===== config.mk =====
export PLATFORM = ihp-sg13g2
export DESIGN_NAME = mdr_multibeat
export DESIGN_NICKNAME = d
export VERILOG_FILES = /design/src/rtl/mdr_pkg.sv /design/src/rtl/load_extract.sv /design/src/rtl/mdr_multibeat.sv
export SDC_FILE = /design/constraint.sdc
export NUM_CORES = 1
export LEC_CHECK = 0
export ABC_CLOCK_PERIOD_IN_PS = 1600
export BUFFER_PORTS_ARGS = -buffer_cell sg13g2_buf_4
export CORE_AREA = 18 18 137 128
export CTS_CLUSTER_DIAMETER = 120
export CTS_CLUSTER_SIZE = 5
export DETAILED_ROUTE_END_ITERATION = 6
export DIE_AREA = 0 0 155 146
export GPL_TIMING_DRIVEN = 0
export MAX_ROUTING_LAYER = Metal4
export PLACE_DENSITY = 0.8
export RECOVER_POWER = 100
export SLEW_MARGIN = 30
export SYNTH_ARGS = -nofsm -noshare
export SYNTH_HDL_FRONTEND = slang
export SYNTH_SLANG_ARGS = --single-unit
export TNS_END_PERCENT = 1

===== constraint.sdc =====
create_clock -name clk -period 1.6 [get_ports clk]
set_clock_uncertainty 0.1 [all_clocks]
set_input_delay 0.32 -clock clk [delete_from_list [all_inputs] [get_ports clk]]
set_output_delay 0.32 -clock clk [all_outputs]
set_load 0.03 [all_outputs]

===== src/rtl/mdr_pkg.sv =====
// rtl/mdr_pkg.sv - shared load-type codes, state encoding and request legality check
package mdr_pkg;

  localparam logic [2:0] F3_LB  = 3'b000;
  localparam logic [2:0] F3_LH  = 3'b001;
  localparam logic [2:0] F3_LW  = 3'b010;
  localparam logic [2:0] F3_LBU = 3'b100;
  localparam logic [2:0] F3_LHU = 3'b101;

  localparam logic [1:0] ST_IDLE    = 2'd0;
  localparam logic [1:0] ST_FETCH   = 2'd1;
  localparam logic [1:0] ST_EXTRACT = 2'd2;

  // Legal load type with natural alignment for its access size.
  function automatic logic load_ok(input logic [2:0] f3, input logic [1:0] a);
    case (f3)
      F3_LB, F3_LBU: load_ok = 1'b1;
      F3_LH, F3_LHU: load_ok = ~a[0];
      F3_LW:         load_ok = (a == 2'b00);
      default:       load_ok = 1'b0;
    endcase
  endfunction

endpackage


===== src/rtl/load_extract.sv =====
// rtl/load_extract.sv - selects byte/half/word from a word and sign- or zero-extends it
module load_extract
  import mdr_pkg::*;
#(
  parameter int XLEN = 32
) (
  input  logic [XLEN-1:0] word_i,
  input  logic [2:0]      funct3_i,
  input  logic [1:0]      addr_lo_i,
  output logic [XLEN-1:0] result_o
);

  logic [7:0]  byte_v;
  logic [15:0] half_v;

  always_comb begin
    byte_v = word_i[8*addr_lo_i +: 8];
    half_v = word_i[16*addr_lo_i[1] +: 16];
    case (funct3_i)
      F3_LB:   result_o = {{(XLEN-8){byte_v[7]}}, byte_v};
      F3_LH:   result_o = {{(XLEN-16){half_v[15]}}, half_v};
      F3_LW:   result_o = word_i;
      F3_LBU:  result_o = {{(XLEN-8){1'b0}}, byte_v};
      F3_LHU:  result_o = {{(XLEN-16){1'b0}}, half_v};
      default: result_o = '0;
    endcase
  end

endmodule


===== src/rtl/mdr_multibeat.sv =====
// rtl/mdr_multibeat.sv - memory data register assembling a word over narrow read beats
module mdr_multibeat
  import mdr_pkg::*;
#(
  parameter int XLEN  = 32,
  parameter int BUS_W = 8
) (
  input  logic             clk,
  input  logic             rst,
  input  logic             load_mdr,
  input  logic [2:0]       funct3,
  input  logic [1:0]       addr_lo,
  input  logic [BUS_W-1:0] mem_rdata,
  input  logic             mem_valid,
  output logic             mem_req,
  output logic             busy,
  output logic             done,
  output logic             err,
  output logic [XLEN-1:0]  data_out
);

  localparam int BEATS = XLEN / BUS_W;
  localparam int CW    = (BEATS > 1) ? $clog2(BEATS) : 1;

  logic [1:0]      state_q, state_d;
  logic [CW-1:0]   cnt_q, cnt_d;
  logic [XLEN-1:0] buf_q, buf_d;
  logic [2:0]      f3_q, f3_d;
  logic [1:0]      addr_q, addr_d;
  logic            done_q, done_d;
  logic            err_q, err_d;
  logic [XLEN-1:0] data_q, data_d;
  logic [XLEN-1:0] ext_w;

  load_extract #(.XLEN(XLEN)) u_extract (
    .word_i    (buf_q),
    .funct3_i  (f3_q),
    .addr_lo_i (addr_q),
    .result_o  (ext_w)
  );

  always_comb begin
    state_d = state_q;
    cnt_d   = cnt_q;
    buf_d   = buf_q;
    f3_d    = f3_q;
    addr_d  = addr_q;
    done_d  = 1'b0;
    err_d   = 1'b0;
    data_d  = data_q;
    case (state_q)
      ST_IDLE: begin
        if (load_mdr) begin
          if (load_ok(funct3, addr_lo)) begin
            f3_d    = funct3;
            addr_d  = addr_lo;
            cnt_d   = '0;
            state_d = ST_FETCH;
          end else begin
            err_d = 1'b1;
          end
        end
      end
      ST_FETCH: begin
        // Beats arrive little-endian: beat 0 lands in the low lane.
        if (mem_valid) begin
          buf_d[cnt_q*BUS_W +: BUS_W] = mem_rdata;
          cnt_d = cnt_q + CW'(1);
          if (cnt_q == CW'(BEATS - 1)) state_d = ST_EXTRACT;
        end
      end
      ST_EXTRACT: begin
        data_d  = ext_w;
        done_d  = 1'b1;
        state_d = ST_IDLE;
      end
      default: state_d = ST_IDLE;
    endcase
  end

  always_ff @(posedge clk) begin
    if (rst) begin
      state_q <= ST_IDLE;
      cnt_q   <= '0;
      buf_q   <= '0;
      f3_q    <= '0;
      addr_q  <= '0;
      done_q  <= 1'b0;
      err_q   <= 1'b0;
      data_q  <= '0;
    end else begin
      state_q <= state_d;
      cnt_q   <= cnt_d;
      buf_q   <= buf_d;
      f3_q    <= f3_d;
      addr_q  <= addr_d;
      done_q  <= done_d;
      err_q   <= err_d;
      data_q  <= data_d;
    end
  end

  assign mem_req  = (state_q == ST_FETCH);
  assign busy     = (state_q != ST_IDLE);
  assign done     = done_q;
  assign err      = err_q;
  assign data_out = data_q;

endmodule


==> out/results.ini, run 1 <==
[worst_setup_path]
worstPathRequired_ns=1.70
cp.arrival_ns=1.59
r2r_cells=9
cp_slowest_cell=dfrbpq_1
crit_fanout=8
path_cells=buf_8, buf_2, mux2_1, nand3b_1, and4_1, buf_4, buf_8, buf_2, a221oi_1
cpPeakStageDelay_ns=0.20
critPathCaptureType=flop
startpoint_type=flop
critPathKind=flop to flop

[sta]
hold_viol=0
tightest_slew_ns=0.5597
rsz0062_at_grt=no
fin_crit_sh_pct=93.41
fanout_violations=1
finalSetupViolCount=0
slew_headroom_pct=77.68
period_needed_ns=1.495
clock.fmax_mhz=669.1
slew_viol_final=0

[cts]
holdBufCountCts=0
postCtsResizedCells=1
cts_tree=done
clk_latency_ns=0.33
h-tree-depth=4
cts_sinks=75
cts_setup_buffers=0
cts_buffer_depth=2
cts_root_buf=buf_4
clk_transition_reported_paths_ns=0.04
cts_buffers=17

[synth]
syn_inst=426
synth_area_leader_cell=dfrbpq_1
synth_cell_types=31
ys_ff_latch=75
syn_area_um2=7154
syn_area_per_cell_um2=16.79
synth.area.top_cells=dfrbpq_1, nand2_1, mux2_1, nand3_1, a21oi_1
synth_warnings=1
yosys.area.top_type_share_pct=51.36
ys_seq_area_share_pct=51.36
synthFlopType=dfrbpq_1

[final_layout]
layout.area.seq_um2=3674
area_delta_synth_final_pct=22.55
mostFrequentLayoutCell=buf_1
diodes=0
fin_util_pct=69.87
drive_above_1_share_pct=9.000
layout_common_cells=buf_1, dfrbpq_1, tiehi, nand2_1, nand3_1
design_area_um2=8767
fill_cells=623
nets=614
multi_input_area_um2=3070

[global_routing]
grt_pass1_wl_um=24980
grt_max_degree=17
gr-usage-all-layers_pct=13.79
grt_pass1_vias=3698
overflow=0
grt_antenna_before_repair=0

[power]
p_seq_share_pct=63.6
p_leak_nw=276.3
ir_drop_uv=10250
comb_power_share_pct=4.8
p_int_mw=3.385
pwr-share-clk_pct=31.7
p_sw_mw=0.6489
p_per_area_nw_per_um2=460.1
switching_share_pct=16.09

[placed_design]
io_buffers=51
place_congestion=0.6224
dpl_cell_area_um2=8627
hpwl_um=12650

[route]
wl_metal3_um=7145
wl_per_cell_um=26.42
viasPerCell=6.042
dr.pass1.iters=5
via_count=3625
routed_wl_um=15850
metal2Wirelength_um=7748
ant_nets=0
route.detailed.drc=0
drtIter0Drc=366
dr_wl_metal4_um=956

[outcome]
outcome=complete, but fails checks
violations=max-fanout violations

[floorplanning]
die_area_um2=22630
n_tap_cell=0
die_x_um=155
num_rows=28
io_pins=53
die_h_um=146
start_util_pct=57.01
core_area_um2=12550

[min_path]
holdPathStages=3
hold_class=input pin to flop

[job]
cap_violations=0

==> state kept, by name, summed over array words and instances (netlist names) <==
register  count
addr_q        2
buf_q        32
cnt_q         2
data_out     32
done          1
err           1
f3_q          3
state_q       2
==> cells in the mapped netlist, types with 7 or more instances <==
| cell type | n |
|---|---|
| a21o_1 | 7 |
| a21oi_1 | 31 |
| a221oi_1 | 14 |
| a22oi_1 | 9 |
| and2_1 | 11 |
| and4_1 | 10 |
| buf_1 | 17 |
| buf_2 | 11 |
| dfrbpq_1 | 75 |
| inv_1 | 12 |
| mux2_1 | 22 |
| nand2_1 | 72 |
| nand2b_1 | 11 |
| nand3_1 | 43 |
| nand4_1 | 10 |
| nor2b_1 | 11 |
| o21ai_1 | 28 |
==> worst max-delay path: cells and delay by family, from the launching register on <==
family                 cells  cell delay, ns
AO/OA/AOI/OAI              1            0.08
buffers and inverters      5            0.54
AND/OR/NAND/NOR            2            0.24
flip-flops                 1            0.20
multiplexers               1            0.19
==> area by class of cell <==
type | instances | area share, %
Timing Repair Buffer | 78 | 7.761
Tie cell | 75 | 6.209
Inverter | 12 | 0.7450
Multi-Input combinational cell | 304 | 35.02
Sequential cell | 75 | 41.91
Clock buffer | 17 | 4.470
Buffer | 34 | 3.580
Clock inverter | 5 | 0.3104
==> worst paths after layout <==
kind | from | end | slack, ns
min reg2reg | buf_q[5] | buf_q[5] | 0.21
max | addr_q[1] | data_out[28] | 0.11
max reg2reg | addr_q[1] | data_out[28] | 0.11
min | mem_rdata[7] | buf_q[31] | 0.07
==> kinds of logic after synthesis <==
family	Yosys count	synth area share, %
xor+xnor	1	0.2029
other cells	1	0.1015
buf+inv	46	5.504
mux	22	5.580
compound gates	89	12.93
flops	75	51.36
simple gates	192	24.32
==> metal layers <==
metal   share of wire [%]  global-route usage (%)  vias to the layer above
Metal1                  -                       -                     1840
Metal2                 49                   24.83                     1624
Metal5                  0                       -                        -
Metal4                6.0                  0.2808                        0
Metal3                 45                   15.70                      161
==> power groups by stage <==
stage | Clock (mW) | Combinational, mW | Sequential, mW
floorplan | 0 | 0.114 | 2.59
global placement | 0 | 0.175 | 2.59
detailed placement | 0 | 0.192 | 2.59
CTS | 1.30 | 0.192 | 2.56
global route | 1.38 | 0.212 | 2.56
finish | 1.28 | 0.193 | 2.56
==> per-stage QoR <==
step	total power, mW	setup TNS, ns	std cells	hold slack, ns	setup WS [ns]
finish	4.034	0	600	0.06988	0.1055
global route	4.154	0	600	0.03967	0.02761
CTS	4.050	0	600	0.05449	0.06279
detailed placement	2.782	-3.991	578	0.1995	-0.1723
global placement	2.765	0	551	0.1956	0.1719
floorplan	2.702	0	500	0.1765	0.3728
No activity file was read; power rests on OpenSTA's default activity.
==> run 2: changes to the inputs <==
--- a/config.mk
+++ b/config.mk
@@ -12,7 +12,6 @@
 export CTS_CLUSTER_SIZE = 5
 export DETAILED_ROUTE_END_ITERATION = 6
 export DIE_AREA = 0 0 155 146
-export GPL_TIMING_DRIVEN = 0
 export MAX_ROUTING_LAYER = Metal4
 export PLACE_DENSITY = 0.8
 export RECOVER_POWER = 100
==> constraint.sdc (replaced) <==
create_clock -name clk -period 1.6 [get_ports clk]
set_clock_uncertainty 0.1 [all_clocks]
set_input_delay 0.32 -clock clk [delete_from_list [all_inputs] [get_ports clk]]
set_output_delay 0.32 -clock clk [all_outputs]
set_load 0.02 [all_outputs]
==> run 2 against run 1 <==
Effect of this change: the run still ends with max-fanout violations unresolved; fmax is 2.8% higher; worst setup slack better by 0.041 ns; critical path depth shrank 4; clock power about the same; routed wire length shrank 11%; sequential share of layout area is 0.78 points higher; non-clock buffer count fell by 14; global-route usage down 1.5 points; hold slack better by 0.0016 ns; flip-flop and latch count unchanged; critical endpoint is now data_out[5]; largest cell class unchanged.
==> out/results.ini, run 2 (synthesis results as in run 1) <==
[global_routing]
grt_antenna_before_repair=0  ; unchanged
grt_pass1_wl_um=22760  ; -8.9%
gr-usage-all-layers_pct=12.25  ; -1.5 points
use_metal4_pct=0.3008  ; +0.020 points
grt_max_degree=17  ; unchanged
use_metal3_pct=13.31  ; -2.4 points
grt_busiest_layer=Metal2
grt_pass1_vias=3514  ; -5.0%
overflow=0  ; unchanged
use_metal2_pct=22.84  ; -2.0 points

[route]
dr.pass1.iters=4  ; -1
wl_per_cell_um=24.02  ; -9.1%
via_count=3440  ; -5.1%
route.detailed.drc=0  ; unchanged
viasPerCell=5.870  ; -2.8%
drtIter0Drc=229  ; -37%
routed_wl_um=14080  ; -11%
ant_nets=0  ; unchanged

[worst_setup_path]
worstPathRequired_ns=1.72  ; +0.02 ns
crit_fanout=8  ; unchanged
cp_top_family=compound AO/OA/AOI/OAI gates
startpoint_type=flop
cp_slowest_cell=a22oi_1
cp.arrival_ns=1.57  ; -0.02 ns
crit_buf_inv=1  ; -4
path_cells=buf_1, nand2b_1, a22oi_1, o21ai_1, a21o_1
regToRegSetupSlack_ns=0.15  ; +0.04 ns
critPathKind=flop to flop
cpPeakStageDelay_ns=0.38  ; +0.18 ns
critPathCaptureType=flop

[final_layout]
diodes=0  ; unchanged
nets=600  ; -2.3%
drive_above_1_share_pct=7.167  ; -1.8 points
design_area_um2=8608  ; -1.8%
layout_common_cells=buf_1, dfrbpq_1, tiehi, nand2_1, nand3_1
area_delta_synth_final_pct=20.31
mostFrequentLayoutCell=buf_1

[cts]
h-tree-depth=4  ; unchanged
cts_buffer_depth=2  ; unchanged
clk_latency_ns=0.33  ; about the same
cts_setup_buffers=0  ; unchanged
clk_transition_reported_paths_ns=0.03  ; about the same
cts_root_buf=buf_4
cts_sinks=75  ; unchanged
cts_tree=done
postCtsResizedCells=0  ; -1
holdBufCountCts=0  ; unchanged
cts_buffers=17  ; unchanged

[power]
p_per_area_nw_per_um2=464.0  ; +0.85%
ir_drop_uv=7512  ; -27%
p_leak_nw=281.1  ; +1.7%

[floorplanning]
die_h_um=146  ; unchanged
die_area_um2=22630  ; unchanged
core_area_um2=12550  ; unchanged
num_rows=28  ; unchanged
die_x_um=155  ; unchanged
n_tap_cell=0  ; unchanged
start_util_pct=57.01  ; unchanged
io_pins=53  ; unchanged

[sta]
fin_crit_sh_pct=90.87  ; -2.5 points
period_needed_ns=1.454  ; -0.04060 ns
clock.fmax_mhz=687.8  ; +2.8%
whs_ns=0.07144  ; +0.001562 ns
finalSetupViolCount=0  ; unchanged
fanout_violations=1  ; unchanged
slew_headroom_pct=79.88  ; +2.2 points
rsz0062_at_grt=no
hold_viol=0  ; unchanged
slew_viol_final=0  ; unchanged
tns_ns=0  ; unchanged
tightest_slew_ns=0.5044  ; -0.05525 ns

[placed_design]
io_buffers=52  ; +2.0%
dpl_cell_area_um2=8475  ; -1.8%
hpwl_um=11230  ; -11%
place_congestion=0.6205  ; -0.31%

[min_path]
hold_class=input pin to flop

[outcome]
violations=max-fanout violations
outcome=complete, but fails checks

[job]
cap_violations=0  ; unchanged

run 2: worst register-to-register path: cells and delay by family, from the launching register on:
| family | cells | stage delay [ns] |
|---|---|---|
| AO/OA/AOI/OAI | 3 | 0.68 |
| AND/OR/NAND/NOR | 1 | 0.24 |
| flip-flops | 1 | 0.21 |
| buffers and inverters | 1 | 0.12 |
run 2: final cells by class:
class	instances	area, um2
fillers	630	3941
tie cells	75	544.3
multi-input cells	304	3055
flip-flops and latches	75	3674
inverters	12	65.32
clock buffers	17	391.9
clock inverters	5	27.22
repair buffers	98	849.1
run 2: path summary, 6_finish.rpt:
kind                     start           end  cells past startpoint
setup / recovery       f3_q[0]   data_out[5]                      5
hold / removal       funct3[1]       f3_q[1]                      3
setup reg to reg       f3_q[0]   data_out[5]                      5
hold reg to reg   data_out[28]  data_out[28]                      2
run 2: power by group:
group | total (mW) | switching, mW | internal, mW
clock | 1.25 | 0.492 | 0.762
sequential | 2.57 | 0.00952 | 2.56
combinational | 0.173 | 0.112 | 0.0610
total | 3.99 | 0.614 | 3.38
run 2: metal layers:
metal	share of wire [%]	routed length (um)
Metal2	52	7251
Metal5	0	0
Metal4	5.7	802
Metal3	43	6024
run 2: stage by stage:
step,std cells,utilization (%),setup slack [ns],total power [mW]
floorplan,500,-,0.3728,2.701
global placement,564,67.54,0.2409,2.759
detailed placement,564,67.54,0.1969,2.763
CTS,586,70.88,0.1921,4.006
global route,586,68.59,0.04035,4.112
finish,586,68.59,0.1461,3.994
